$ cat src/rtl/switch_box_config_loader.sv
// ---------------------------------------------------------------------------
// switch_box_config_loader
//
// Collects a switch box configuration frame from a stream of words delivered
// over a valid/ready handshake. Words are assembled in a shadow register, LSB
// word first. The complete frame is copied into config_out in a single cycle,
// so the switch box never sees a partially written frame.
//
// Optional feature (macro SWITCHBOX_CONFIG_CHECKSUM_EN):
//   Each frame carries one extra word, the XOR of the raw data words. The
//   frame is committed only when that word matches. A mismatch sets the
//   sticky error flag and discards the frame. Without the macro there is no
//   checksum word and error is always 0.
//
// Ports:
//   clock        in   system clock, rising edge
//   reset        in   synchronous reset, active-high
//   start        in   begin a frame load (honoured only when idle)
//   abort        in   cancel an in-progress load
//   word_valid   in   word_data is valid
//   word_ready   out  loader accepts a word this cycle (state is LOAD)
//   word_data    in   configuration word, LSB word first
//   busy         out  loader is not idle
//   done         out  one-cycle pulse when a new frame is committed
//   error        out  sticky checksum failure flag
//   config_valid out  config_out holds a committed frame
//   config_out   out  active configuration to the switch box
// ---------------------------------------------------------------------------
module switch_box_config_loader #(
  parameter int CONFIG_WIDTH = 112,
  parameter int WORD_WIDTH   = 32
) (
  input  logic                    clock,
  input  logic                    reset,
  input  logic                    start,
  input  logic                    abort,
  input  logic                    word_valid,
  output logic                    word_ready,
  input  logic [WORD_WIDTH-1:0]   word_data,
  output logic                    busy,
  output logic                    done,
  output logic                    error,
  output logic                    config_valid,
  output logic [CONFIG_WIDTH-1:0] config_out
);

  localparam int NUM_WORDS = (CONFIG_WIDTH + WORD_WIDTH - 1) / WORD_WIDTH;
  // Index of the final word of a frame: the checksum word follows the data
  // words when the feature is enabled.
`ifdef SWITCHBOX_CONFIG_CHECKSUM_EN
  localparam int LAST_IDX = NUM_WORDS;
`else
  localparam int LAST_IDX = NUM_WORDS - 1;
`endif
  localparam int CNT_W = $clog2(NUM_WORDS + 1);

`ifdef SWITCHBOX_CONFIG_CHECKSUM_EN
  typedef enum logic [1:0] {
    IDLE   = 2'd0,
    LOAD   = 2'd1,
    CHECK  = 2'd2,
    COMMIT = 2'd3
  } state_t;
`else
  typedef enum logic [1:0] {
    IDLE   = 2'd0,
    LOAD   = 2'd1,
    COMMIT = 2'd3
  } state_t;
`endif

  state_t                  state;
  state_t                  next_state;
  logic [CNT_W-1:0]        word_cnt;
  logic [CONFIG_WIDTH-1:0] shadow;
  logic [CONFIG_WIDTH-1:0] word_mask;
  logic [CONFIG_WIDTH-1:0] word_spread;
  logic                    handshake;
  logic                    last_word;
  logic                    data_word;
  logic                    start_ok;

`ifdef SWITCHBOX_CONFIG_CHECKSUM_EN
  logic [WORD_WIDTH-1:0]   csum_acc;
  logic [WORD_WIDTH-1:0]   csum_word;
  logic                    csum_match;
  assign csum_match = (csum_acc == csum_word);
`endif

  assign word_ready = (state == LOAD);
  assign busy       = (state != IDLE);
  assign handshake  = word_valid & word_ready;
  assign last_word  = (word_cnt == CNT_W'(LAST_IDX));
  assign data_word  = (word_cnt < CNT_W'(NUM_WORDS));
  // abort also suppresses a coincident start.
  assign start_ok   = start & ~abort;

  // Word k lands on shadow bits [k*WORD_WIDTH +: WORD_WIDTH]. Building the
  // write as a bit mask keeps the partial last word in range: bits of that
  // word above CONFIG_WIDTH-1 simply have no destination.
  always_comb begin
    word_mask   = '0;
    word_spread = '0;
    for (int i = 0; i < CONFIG_WIDTH; i++) begin
      word_spread[i] = word_data[i % WORD_WIDTH];
      word_mask[i]   = ((i / WORD_WIDTH) == int'(word_cnt));
    end
  end

  always_ff @(posedge clock) begin
    if (reset) begin
      state <= IDLE;
    end else begin
      state <= next_state;
    end
  end

  always_comb begin
    next_state = state;
    case (state)
      IDLE: begin
        if (start_ok) begin
          next_state = LOAD;
        end
      end
      LOAD: begin
        if (abort) begin
          next_state = IDLE;
        end else if (handshake && last_word) begin
`ifdef SWITCHBOX_CONFIG_CHECKSUM_EN
          next_state = CHECK;
`else
          next_state = COMMIT;
`endif
        end
      end
`ifdef SWITCHBOX_CONFIG_CHECKSUM_EN
      CHECK: begin
        if (abort || !csum_match) begin
          next_state = IDLE;
        end else begin
          next_state = COMMIT;
        end
      end
`endif
      // abort is ignored here: a commit always completes.
      COMMIT: begin
        next_state = IDLE;
      end
      default: begin
        next_state = IDLE;
      end
    endcase
  end

  always_ff @(posedge clock) begin
    if (reset) begin
      word_cnt     <= '0;
      shadow       <= '0;
      config_out   <= '0;
      config_valid <= 1'b0;
      done         <= 1'b0;
      error        <= 1'b0;
`ifdef SWITCHBOX_CONFIG_CHECKSUM_EN
      csum_acc     <= '0;
      csum_word    <= '0;
`endif
    end else begin
      done <= 1'b0;
      case (state)
        IDLE: begin
          word_cnt <= '0;
          shadow   <= '0;
`ifdef SWITCHBOX_CONFIG_CHECKSUM_EN
          csum_acc <= '0;
`endif
          // error is sticky until a start is actually honoured.
          if (start_ok) begin
            error <= 1'b0;
          end
        end
        LOAD: begin
          // A word arriving with abort is consumed but dropped.
          if (handshake && !abort) begin
            word_cnt <= word_cnt + CNT_W'(1);
            if (data_word) begin
              shadow <= (shadow & ~word_mask) | (word_spread & word_mask);
`ifdef SWITCHBOX_CONFIG_CHECKSUM_EN
              csum_acc <= csum_acc ^ word_data;
            end else begin
              csum_word <= word_data;
`endif
            end
          end
        end
`ifdef SWITCHBOX_CONFIG_CHECKSUM_EN
        CHECK: begin
          if (!abort && !csum_match) begin
            error <= 1'b1;
          end
        end
`endif
        COMMIT: begin
          config_out   <= shadow;
          config_valid <= 1'b1;
          done         <= 1'b1;
        end
        default: begin
          word_cnt <= '0;
        end
      endcase
    end
  end

endmodule

$ cat config.mk
export PLATFORM = asap7
export DESIGN_NAME = switch_box_config_loader
export DESIGN_NICKNAME = d
export VERILOG_FILES = /design/src/rtl/switch_box_config_loader.sv
export SDC_FILE = /design/constraint.sdc
export NUM_CORES = 1
export LEC_CHECK = 0
export BUFFER_PORTS_ARGS = -buffer_cell BUFx2_ASAP7_75t_R
export CAP_MARGIN = 20
export CELL_PAD_IN_SITES_DETAIL_PLACEMENT = 1
export CELL_PAD_IN_SITES_GLOBAL_PLACEMENT = 1
export CORE_MARGIN = 1.5
export CORE_UTILIZATION = 46
export CORNER = TC
export DETAILED_ROUTE_END_ITERATION = 10
export GPL_ROUTABILITY_DRIVEN = 0
export GPL_TIMING_DRIVEN = 0
export PLACE_DENSITY = 0.79
export REMOVE_ABC_BUFFERS = 1
export SYNTH_ARGS = -nofsm -noshare
export SYNTH_HDL_FRONTEND = slang
export SYNTH_SLANG_ARGS = --single-unit
$ cat constraint.sdc
# times in ps, capacitances in fF
create_clock -name clock -period 270 [get_ports clock]
set_input_delay 13.5 -clock clock [delete_from_list [all_inputs] [get_ports clock]]
set_output_delay 13.5 -clock clock [all_outputs]
set_load 1 [all_outputs]
==> results of run 1 <==
stage by stage:
step	utilization	total power, mW	cells
6_report	0.616	1.97	1489
4_1_cts	0.595	1.97	1469
3_3_place_gp	0.490	1.12	1208
5_1_grt	0.616	2.01	1489
2_1_floorplan	-	1.08	928
3_5_place_dp	0.512	1.13	1230
routing by layer:
layer,up-vias,routed length (um),part of all wire
M1,4250,-,-
M2,6360,1450,0.35
M3,890,2080,0.50
M4,136,504,0.12
M5,0,108,0.026
M6,0,0,0
M7,-,0,0
worst paths after layout:
check	start	endpoint	slack [ps]	cells past startpoint
worst max-delay path	word_cnt[1]	shadow[28]	-21	6
worst min-delay path	word_data[3]	shadow[35]	6	7
worst max register to register	word_cnt[1]	shadow[28]	-21	6
worst min register to register	config_valid	config_valid	68	2
Yosys cell counts:
cell type	instances
DFFHQNx1	231
INVx1	154
NAND2x1	114
OA211x2	113
BUFx2	96
OR3x1	65
AO221x1	64
AOI21x1	64
OA33x2	48
NOR2x1	40
NOR2x2	11
BUFx6f	10
BUFx3	6
AND2x2	5
OA21x2	4
AND3x1	3
AND4x1	3
AND5x1	2
OR5x1	2
INVx2	1
OAI21x1	1
OR2x2	1
TIELOx1	1
XNOR2x2	1
critical path: stages, from the launching register on:
cell	delay, ps
DFFHQNx2	65
BUFx16f	27
INVx2	39
BUFx12f	35
BUFx12f	24
OA33x2	50
NOR2x2	10
sequential cells by signal, summed over array words and instances, names as in the netlist:
name and cells:
word_cnt 3, shadow 112, state 2, done 1
config_valid 1, config_out 112
area by class of cell:
class / instances / area share
Timing Repair Buffer: 378 / 0.206
Tap cell: 128 / 0.0199
Tie cell: 1 / 0.000233
Sequential cell: 231 / 0.360
Inverter: 155 / 0.0369
Clock buffer: 49 / 0.0369
Multi-Input combinational cell: 547 / 0.341
logic make-up after synthesis:
logic type	Yosys count
other	1
XOR/XNOR	1
flip-flops	231
AND/OR/NAND/NOR	246
AO/OA/AOI/OAI	294
buffers and inverters	267
repair_timing:
item	in CTS	in global routing
hold buffers	135	0
endpoints found under the setup margin	229	189
resized for setup	51	76
setup buffers	34	12
hold endpoints to repair	117	0
cloned	22	8
pin swaps	19	17
power breakdown:
group	internal [mW]	switching (mW)	leakage (nW)	total, mW
clock network	0.466	0.359	8.99	0.825
logic	0.0579	0.0691	150	0.127
registers	1.02	0.00152	50.8	1.02
total	1.54	0.429	210	1.97
==> summary.md, run 1 <==
| Metric | Value |
|---|---|
| Outcome | `finished, violations left` |
| Failing checks | `setup timing` |
| M2 Usage GRT | `0.242` |
| Total GRT Usage | `0.109` |
| CTS tree | `done` |
| Clock latency on the worst-skew pair | `slightly below 100 ps` |
| Worst rel slew slack | `0.551` |
| Leading post-synthesis cells by cell area | `DFFHQNx1 (47%), OA211x2 (9.2%), NAND2x1 (7.0%), AO221x1 (6.5%), AOI21x1 (5.2%)` |
| Routed len/inst | `~2.8 um` |
| # DRC | `0` |
| Adder-Cell Fraction of Synth Area | `0` |
| Dpl hpwl | `2050 um` |
| Max-cap violations | `0` |
| CP Capture Type | `flop` |
| Post-route design area | `187 um2` |
| Vias/cell | `7.81` |
| DIE WIDTH | `approximately 21 um` |
| Final Critical Period | `approximately 290 ps` |
| Core area | `304 um2` |
| Cts bufs inserted | `28` |
| Fraction of layout cells with a size suffix above 1 | `0.492` |
| Crit start category | `flop` |
| Final-report max-slew violation count | `0` |
| H-tree Lvls | `1` |
| Synth top area share | `0.471` |
| Vias in the first global route | `10590` |
| Seq cells post-synth | `between 200 and 250` |
| Setup violations, final | `roughly 170` |
| Initial core utilization | `0.471` |
| Crit Path Category | `reg2reg` |
| Leakage power | `210 nW` |
| Hold crit path type | `in2reg` |
| Initial DRC Count | `470` |
| Max clock buf depth | `3` |
| Chip height | `roughly 21 um` |
| Cell area power density | `10500 nW/um2` |
| Seq/Total Area, Yosys | `0.471` |
| Largest net degree at the start of global routing | `61` |
| Vias | `11636` |
| Sequential Area | `slightly below 70 um2` |
| Rows | `64` |
| Commonest non-fill, non-tap cell in the layout | `BUFx2` |
| Area of the die | `426 um2` |
| Clock skew | `6.59 ps` |
| Post-Syn Area per Cell | `~0.14 um2` |
| Simple-Gate Fraction of Synth Area | `0.156` |
| Most frequent cells in the layout | `BUFx2 (297), DFFHQNx1 (226), INVx1 (151)` |
| Synth area leader | `DFFHQNx1` |
| Main combinational cell family by area after synthesis | `compound AO/OA/AOI/OAI gates` |
| Grt total ovfl | `0` |
| Antenna Cells | `0` |
| Final cycle utilization of the critical path | `1.08` |
| Yosys warnings | `1` |
| Pre-antenna DRT Iters | `5` |
| CP required | `355 ps` |
| Max VDD drop | `3.01 mV` |
| Port Buffers | `152` |
| Setup_tns | `-1512 ps` |
| Global-route wire length before repair | `roughly 6000 um` |
| Setup WS pre-CTS | `-141 ps` |
| Final wirelength | `4140 um` |
| Final Hold Viols | `0` |
| Grt M3 use | `0.236` |
| Dpl cell area | `between 150 and 200 um2` |
| GRT busiest layer | `M2` |
| M4 Resource Use GR | `0.0291` |
| Reg clk slew, reported paths | `17 ps` |
| Crit path max fanout | `27` |
| Worst slew pin tran | `144 ps` |
| Number of I/O pins | `154` |
| Hold WS | `6.38 ps` |
| Mapped Cells | `about 1000` |
| Crit path setup slack, layout | `-20.5 ps` |
| Final nets | `1379` |
| Synth unique cells | `24` |
| Fillers | `2105` |
| Sink Count | `231` |
| Max Fclk | `approximately 3400 MHz` |
| Crit path DAT | `376 ps` |
| Antenna viol nets, final | `0` |
| Cell Area, Synth | `143 um2` |
| Multi-input logic area | `approximately 64 um2` |
| Post-synthesis xor/xnor area fraction | `0.00112` |
| Compound-cell area share of the yosys netlist | `0.262` |
| Clock root buffer | `BUFx4` |
| P&R area growth vs syn | `30.9%` |
| RSZ-0062 raised after global routing | `yes` |
(Power assumes the default switching activity.)
==> run 2, diff against run 1 <==
CORE_MARGIN = unset   (was 1.5)
==> run 2 against run 1 <==
Compared with the run above: the run ends with hold timing, setup timing unresolved; sequential share of layout area is 1.3 points higher; cell area fell by 3.5%; register-to-register slack worse by 4 ps; flip-flop and latch count unchanged; worst hold slack worse by 40 ps; largest cell class unchanged.
==> summary.md, run 2 (synthesis gave the netlist of run 1 again) <==
| Metric | Value |
|---|---|
| Hold WS | `-34.0 ps` |
| Commonest non-fill, non-tap cell in the layout | `BUFx2` |
| Pre-antenna DRT Iters | `5` |
| Final Critical Period | `295 ps` |
| Final wirelength | `a little under 4000 um` |
| Core area | `between 300 and 400 um2` |
| RSZ-0062 raised after global routing | `yes` |
| Setup_tns | `-1929 ps` |
| Worst rel slew slack | `0.549` |
| Dpl hpwl | `1970 um` |
| Most frequent cells in the layout | `BUFx2 (273), DFFHQNx1 (228), INVx1 (150)` |
| Total GRT Usage | `0.117` |
| Area of the die | `386 um2` |
| P&R area growth vs syn | `26.4%` |
| Crit path DAT | `377 ps` |
| Leakage power | `196 nW` |
| Cell area power density | `11100 nW/um2` |
| Largest regs | `config_out (112), shadow (112), word_cnt (3)` |
| Crit Path Category | `reg2reg` |
| Worst slew pin tran | `about 140 ps` |
| Worst path slowest cell | `DFFHQNx2` |
| H-tree Lvls | `1` |
| Largest net degree at the start of global routing | `64` |
| Hold crit path type | `in2reg` |
| Max VDD drop | `3.44 mV` |
| Worst path bufs/invs | `5` |
| Max-cap violations | `0` |
| Initial DRC Count | `353` |
| Number of I/O pins | `154` |
| Vias/cell | `a little under 8` |
| Cts bufs inserted | `28` |
| DIE WIDTH | `~20 um` |
| Fraction of layout cells with a size suffix above 1 | `0.450` |
| Initial core utilization | `0.463` |
| Crit path max fanout | `7` |
| Port Buffers | `152` |
| Crit-path leading delay family | `buffers and inverters` |
| Vias in the first global route | `10615` |
| Final cycle utilization of the critical path | `1.09` |
| Antenna viol nets, final | `0` |
| Setup WS pre-CTS | `-146 ps` |
| Setup violations, final | `113` |
| Final nets | `1346` |
| Rows | `65` |
| Routed len/inst | `2.68 um` |
| Vias | `about 12000` |
| Final Hold Viols | `34` |
| Grt total ovfl | `0` |
| Max Fclk | `between 3000 and 4000 MHz` |
| Clock root buffer | `BUFx4` |
| CP Capture Type | `flop` |
| CP required | `353 ps` |
| CTS tree | `done` |
| Crit path setup slack, layout | `-24.6 ps` |
| Finished Core Util | `0.586` |
| Outcome | `finished, violations left` |
| Max clock buf depth | `3` |
| Crit start category | `flop` |
| Sink Count | `231` |
| Final Power | `2.01 mW` |
| Failing checks | `hold timing, setup timing` |
| Chip height | `19.6 um` |
| Critical path, cell by cell | `BUFx12f -> BUFx12f -> INVx5 -> OR5x2 -> BUFx6f -> BUFx12f -> OA33x2 -> NOR2x2` |
| Final-report max-slew violation count | `0` |
| Clock skew | `7.80 ps` |
| Reg clk slew, reported paths | `approximately 17 ps` |
| Antenna Cells | `0` |
| # DRC | `0` |
| Clock latency on the worst-skew pair | `100 ps` |
| Slowest stage delay, CP | `roughly 65 ps` |
| Crit-path most repeated cell | `BUFx12f` |
| Global-route wire length before repair | `5830 um` |
## run 2: path summary, 6_finish.rpt
kind,startpoint,to,cells past startpoint,slack (ps)
max,state[1],shadow[26],8,-25
min,reset,shadow[1],3,-34
max reg2reg,state[1],shadow[26],8,-25
min reg2reg,shadow[98],shadow[98],2,68
## run 2: cell type report
type	count	area [um2]
tie cells	1	0.0437
clock inverters	2	0.146
inverters	155	7.00
clock buffers	47	7.26
flip-flops and latches	231	67.4
well taps	130	3.79
repair buffers	347	33.9
fillers	2089	128
multi-input cells	545	61.4
## run 2: layer usage
| metal | part of all wire | routed length [um] | vias to the layer above | track usage |
|---|---|---|---|---|
| M1 | - | - | 4180 | - |
| M3 | 0.50 | 1940 | 821 | 0.246 |
| M5 | 0.029 | 113 | 2 | 0.0226 |
| M7 | 0 | 0 | - | 0 |
| M2 | 0.37 | 1440 | 6412 | 0.274 |
| M4 | 0.11 | 419 | 135 | 0.0266 |
| M6 | 0.00077 | 3 | 0 | 0 |
## run 2: stage by stage
step | hold WS, ps | cell area (um2) | std cells
after global placement | 41.8 | 149 | 1210
after floorplan | 8.21 | 134 | 928
after CTS | -44.5 | 178 | 1440
after global routing | -38.5 | 181 | 1458
after detailed placement | 38.3 | 156 | 1232
final | -34.0 | 181 | 1458
## run 2: worst register-to-register path, delay by kind of cell (launching register included)
kind                   cells  stage delay, ps
buffers and inverters      5             104
AND/OR/NAND/NOR            2              64
AO/OA/AOI/OAI              1              45
flip-flops                 1              65
## run 2: timing repair
item | in CTS | in global routing
gates cloned | 18 | 3
setup buffers | 25 | 12
endpoints found under the hold margin | 116 | 41
gates resized for setup | 56 | 14
endpoints found under the setup margin | 230 | 204
pin swaps | 60 | 7
hold buffers | 117 | 3
## run 2: power by group
group          internal [mW]  leakage [nW]  switching (mW)  total, mW
clock network          0.504          9.86           0.371      0.875
logic                 0.0525           136          0.0677      0.120
registers               1.02          50.7         0.00124       1.02
total                   1.57           196           0.440       2.01
==> run 3, diff against run 2 <==
CORE_UTILIZATION = 42   (was 46)
PLACE_DENSITY = 0.76   (was 0.79)
clock period = 260 ps   (was 270 ps; I/O delays follow)
==> run 3 against run 2 <==
Compared with the run above: the run still ends with hold timing, setup timing unresolved; via count rose by 0.76%; worst setup slack got worse by 6.9 ps; maximum frequency rose by 1.1%; total power rose by 2.7%; clock-buffer cell count rose by 3; first-iteration DRC count rose by 31%; global-route usage fell by 0.49 points; routed wire length rose by 3.0%; sequential share of layout area fell by 1.4 points; combinational power rose by 4%; non-clock buffer count rose by 27; cell area rose by 3.9%.
==> summary.md, run 3 (synthesis gave the netlist of run 1 again) <==
| Metric | Value |
|---|---|
| Outcome | `finished, violations left` |
| Failing checks | `hold timing, setup timing` |
| Worst Hold Depth | `2` |
| Fillers | `2179` |
| Cell area power density | `11000 nW/um2` |
| Sink Count | `231` |
| R2R depth | `7` |
| Rows | `68` |
| Final wirelength | `4030 um` |
| Post-route design area | `~190 um2` |
| Hold WS | `-40.2 ps` |
| Grt total ovfl | `0` |
| Worst slew pin tran | `150 ps` |
| P&R area growth vs syn | `31.2%` |
| M2 Wirelength | `1470 um` |
| Most frequent cells in the layout | `BUFx2 (292), DFFHQNx1 (228), INVx1 (151)` |
| Initial core utilization | `0.423` |
| Final Critical Period | `291 ps` |
| Critical Path Source | `state[1]` |
| Total GRT Usage | `0.113` |
| Setup violations, final | `~210` |
| Max VDD drop | `3.37 mV` |
| DR WL M3 | `2040 um` |
| Setup slack, reg-to-reg | `-31 ps` |
| Vias/cell | `just under 8` |
| Max clock buf depth | `3` |
| Finished Core Util | `0.556` |
| Clock latency on the worst-skew pair | `100 ps` |
| Antenna Cells | `0` |
| Max-cap violations | `0` |
| Vias | `11638` |
| Clock skew | `around 6.5 ps` |
| Leakage power | `213 nW` |
| Port Buffers | `152` |
| Post-route non-filler standard cell count | `between 1000 and 1500` |
| RSZ-0062 raised after global routing | `yes` |
| # DRC | `0` |
| Initial DRC Count | `464` |
| Routed len/inst | `2.70 um` |
| Crit path max fanout | `12` |
| Reg clk slew, reported paths | `16 ps` |
| Area of the die | `419 um2` |
| Cts bufs inserted | `28` |
| Clock root buffer | `BUFx4` |
| Worst rel slew slack | `0.531` |
| M4 Routed Length | `about 420 um` |
| Hold Startpoint | `reset` |
| Pre-antenna DRT Iters | `5` |
| Number of I/O pins | `154` |
| Global-route wire length before repair | `5960 um` |
| CP Capture Type | `flop` |
| Hold crit path type | `in2reg` |
| Crit path DAT | `370 ps` |
| Crit start category | `flop` |
| Final cycle utilization of the critical path | `1.12` |
| Dpl hpwl | `1960 um` |
| Largest regs | `config_out (112), shadow (112), word_cnt (3)` |
| Reg2Reg Launch Point | `state[1]` |
| Final nets | `~1400` |
| Vias in the first global route | `~11000` |
| Dpl cell area | `156 um2` |
| CTS tree | `done` |
| Fraction of layout cells with a size suffix above 1 | `0.494` |
| Placed cell count | `1237` |
| Antenna viol nets, final | `0` |
| H-tree Lvls | `1` |
| Max Fclk | `~3400 MHz` |
| Final-report max-slew violation count | `0` |
| Hold endpoint | `shadow[71]` |
| Largest net degree at the start of global routing | `61` |
| Final Hold Viols | `30` |
| CP required | `339 ps` |
| FF-to-FF End | `shadow[53]` |
| Crit path setup slack, layout | `-31.5 ps` |
| Commonest non-fill, non-tap cell in the layout | `BUFx2` |
| Core area | `338 um2` |
| DIE WIDTH | `around 20 um` |
| Chip height | `around 20 um` |
| Crit Path Category | `reg2reg` |
run 3: cell types whose count changed in the layout (fill, tap and decap cells not counted), sizes merged:
cell  before  now
AND5       3    2
BUF      394  424
run 3: worst max-delay path by stage:
stage / end / slack (ps) / depth (start not counted)
finish: shadow[53] / -31 / 7
global route: config_out[12] / -36 / 9
CTS: shadow[8] / -27 / 8
detailed placement: shadow[108] / -148 / 7
global placement: config_out[16] / -827 / 3
floorplan: config_out[0] / -475 / 2
run 3: final cells by class:
type                    instances  area [um2]  area share
flip-flops and latches        231        67.4       0.359
multi-input cells             544        63.6       0.338
repair buffers                374        38.7       0.206
clock buffers                  50        7.13      0.0379
inverters                     155        6.90      0.0367
well taps                     136        3.97      0.0211
clock inverters                 2       0.146    0.000776
tie cells                       1      0.0437    0.000233
run 3: metrics by stage:
stage               worst slack, ps  power, mW  TNS, ps
global route                  -36.3       2.11    -5672
finish                        -31.5       2.07    -4428
global placement               -827       1.16  -138402
floorplan                      -475       1.12   -78948
detailed placement             -148       1.17   -22224
CTS                           -27.4       2.07    -4475
run 3: timing repair:
action / in CTS / in global routing
gates resized for setup: 68 / 76
endpoints found under the hold margin: 117 / 37
gates cloned: 29 / 5
pin swaps: 14 / 18
setup endpoints to repair: 231 / 228
hold buffers: 128 / 6
setup buffers: 29 / 13
run 3: where the power goes:
| part | switching [mW] | internal (mW) |
|---|---|---|
| registers | 0.00151 | 1.06 |
| clock network | 0.388 | 0.498 |
| logic | 0.0701 | 0.0546 |
run 3: metal layers:
| metal | share of wire | GRT usage |
|---|---|---|
| M5 | 0.026 | 0.0194 |
| M7 | 0 | 0 |
| M3 | 0.51 | 0.244 |
| M4 | 0.10 | 0.0255 |
| M6 | 0 | 0 |
| M2 | 0.36 | 0.254 |
run 3: worst max-delay path, cell delays in order (launching register included):
cell and delay (ps):
DFFHQNx2 64, BUFx16f 25, BUFx12f 17, INVx5 6, OR5x2 67, BUFx3 40, OR3x1 36, AOI21x1 12
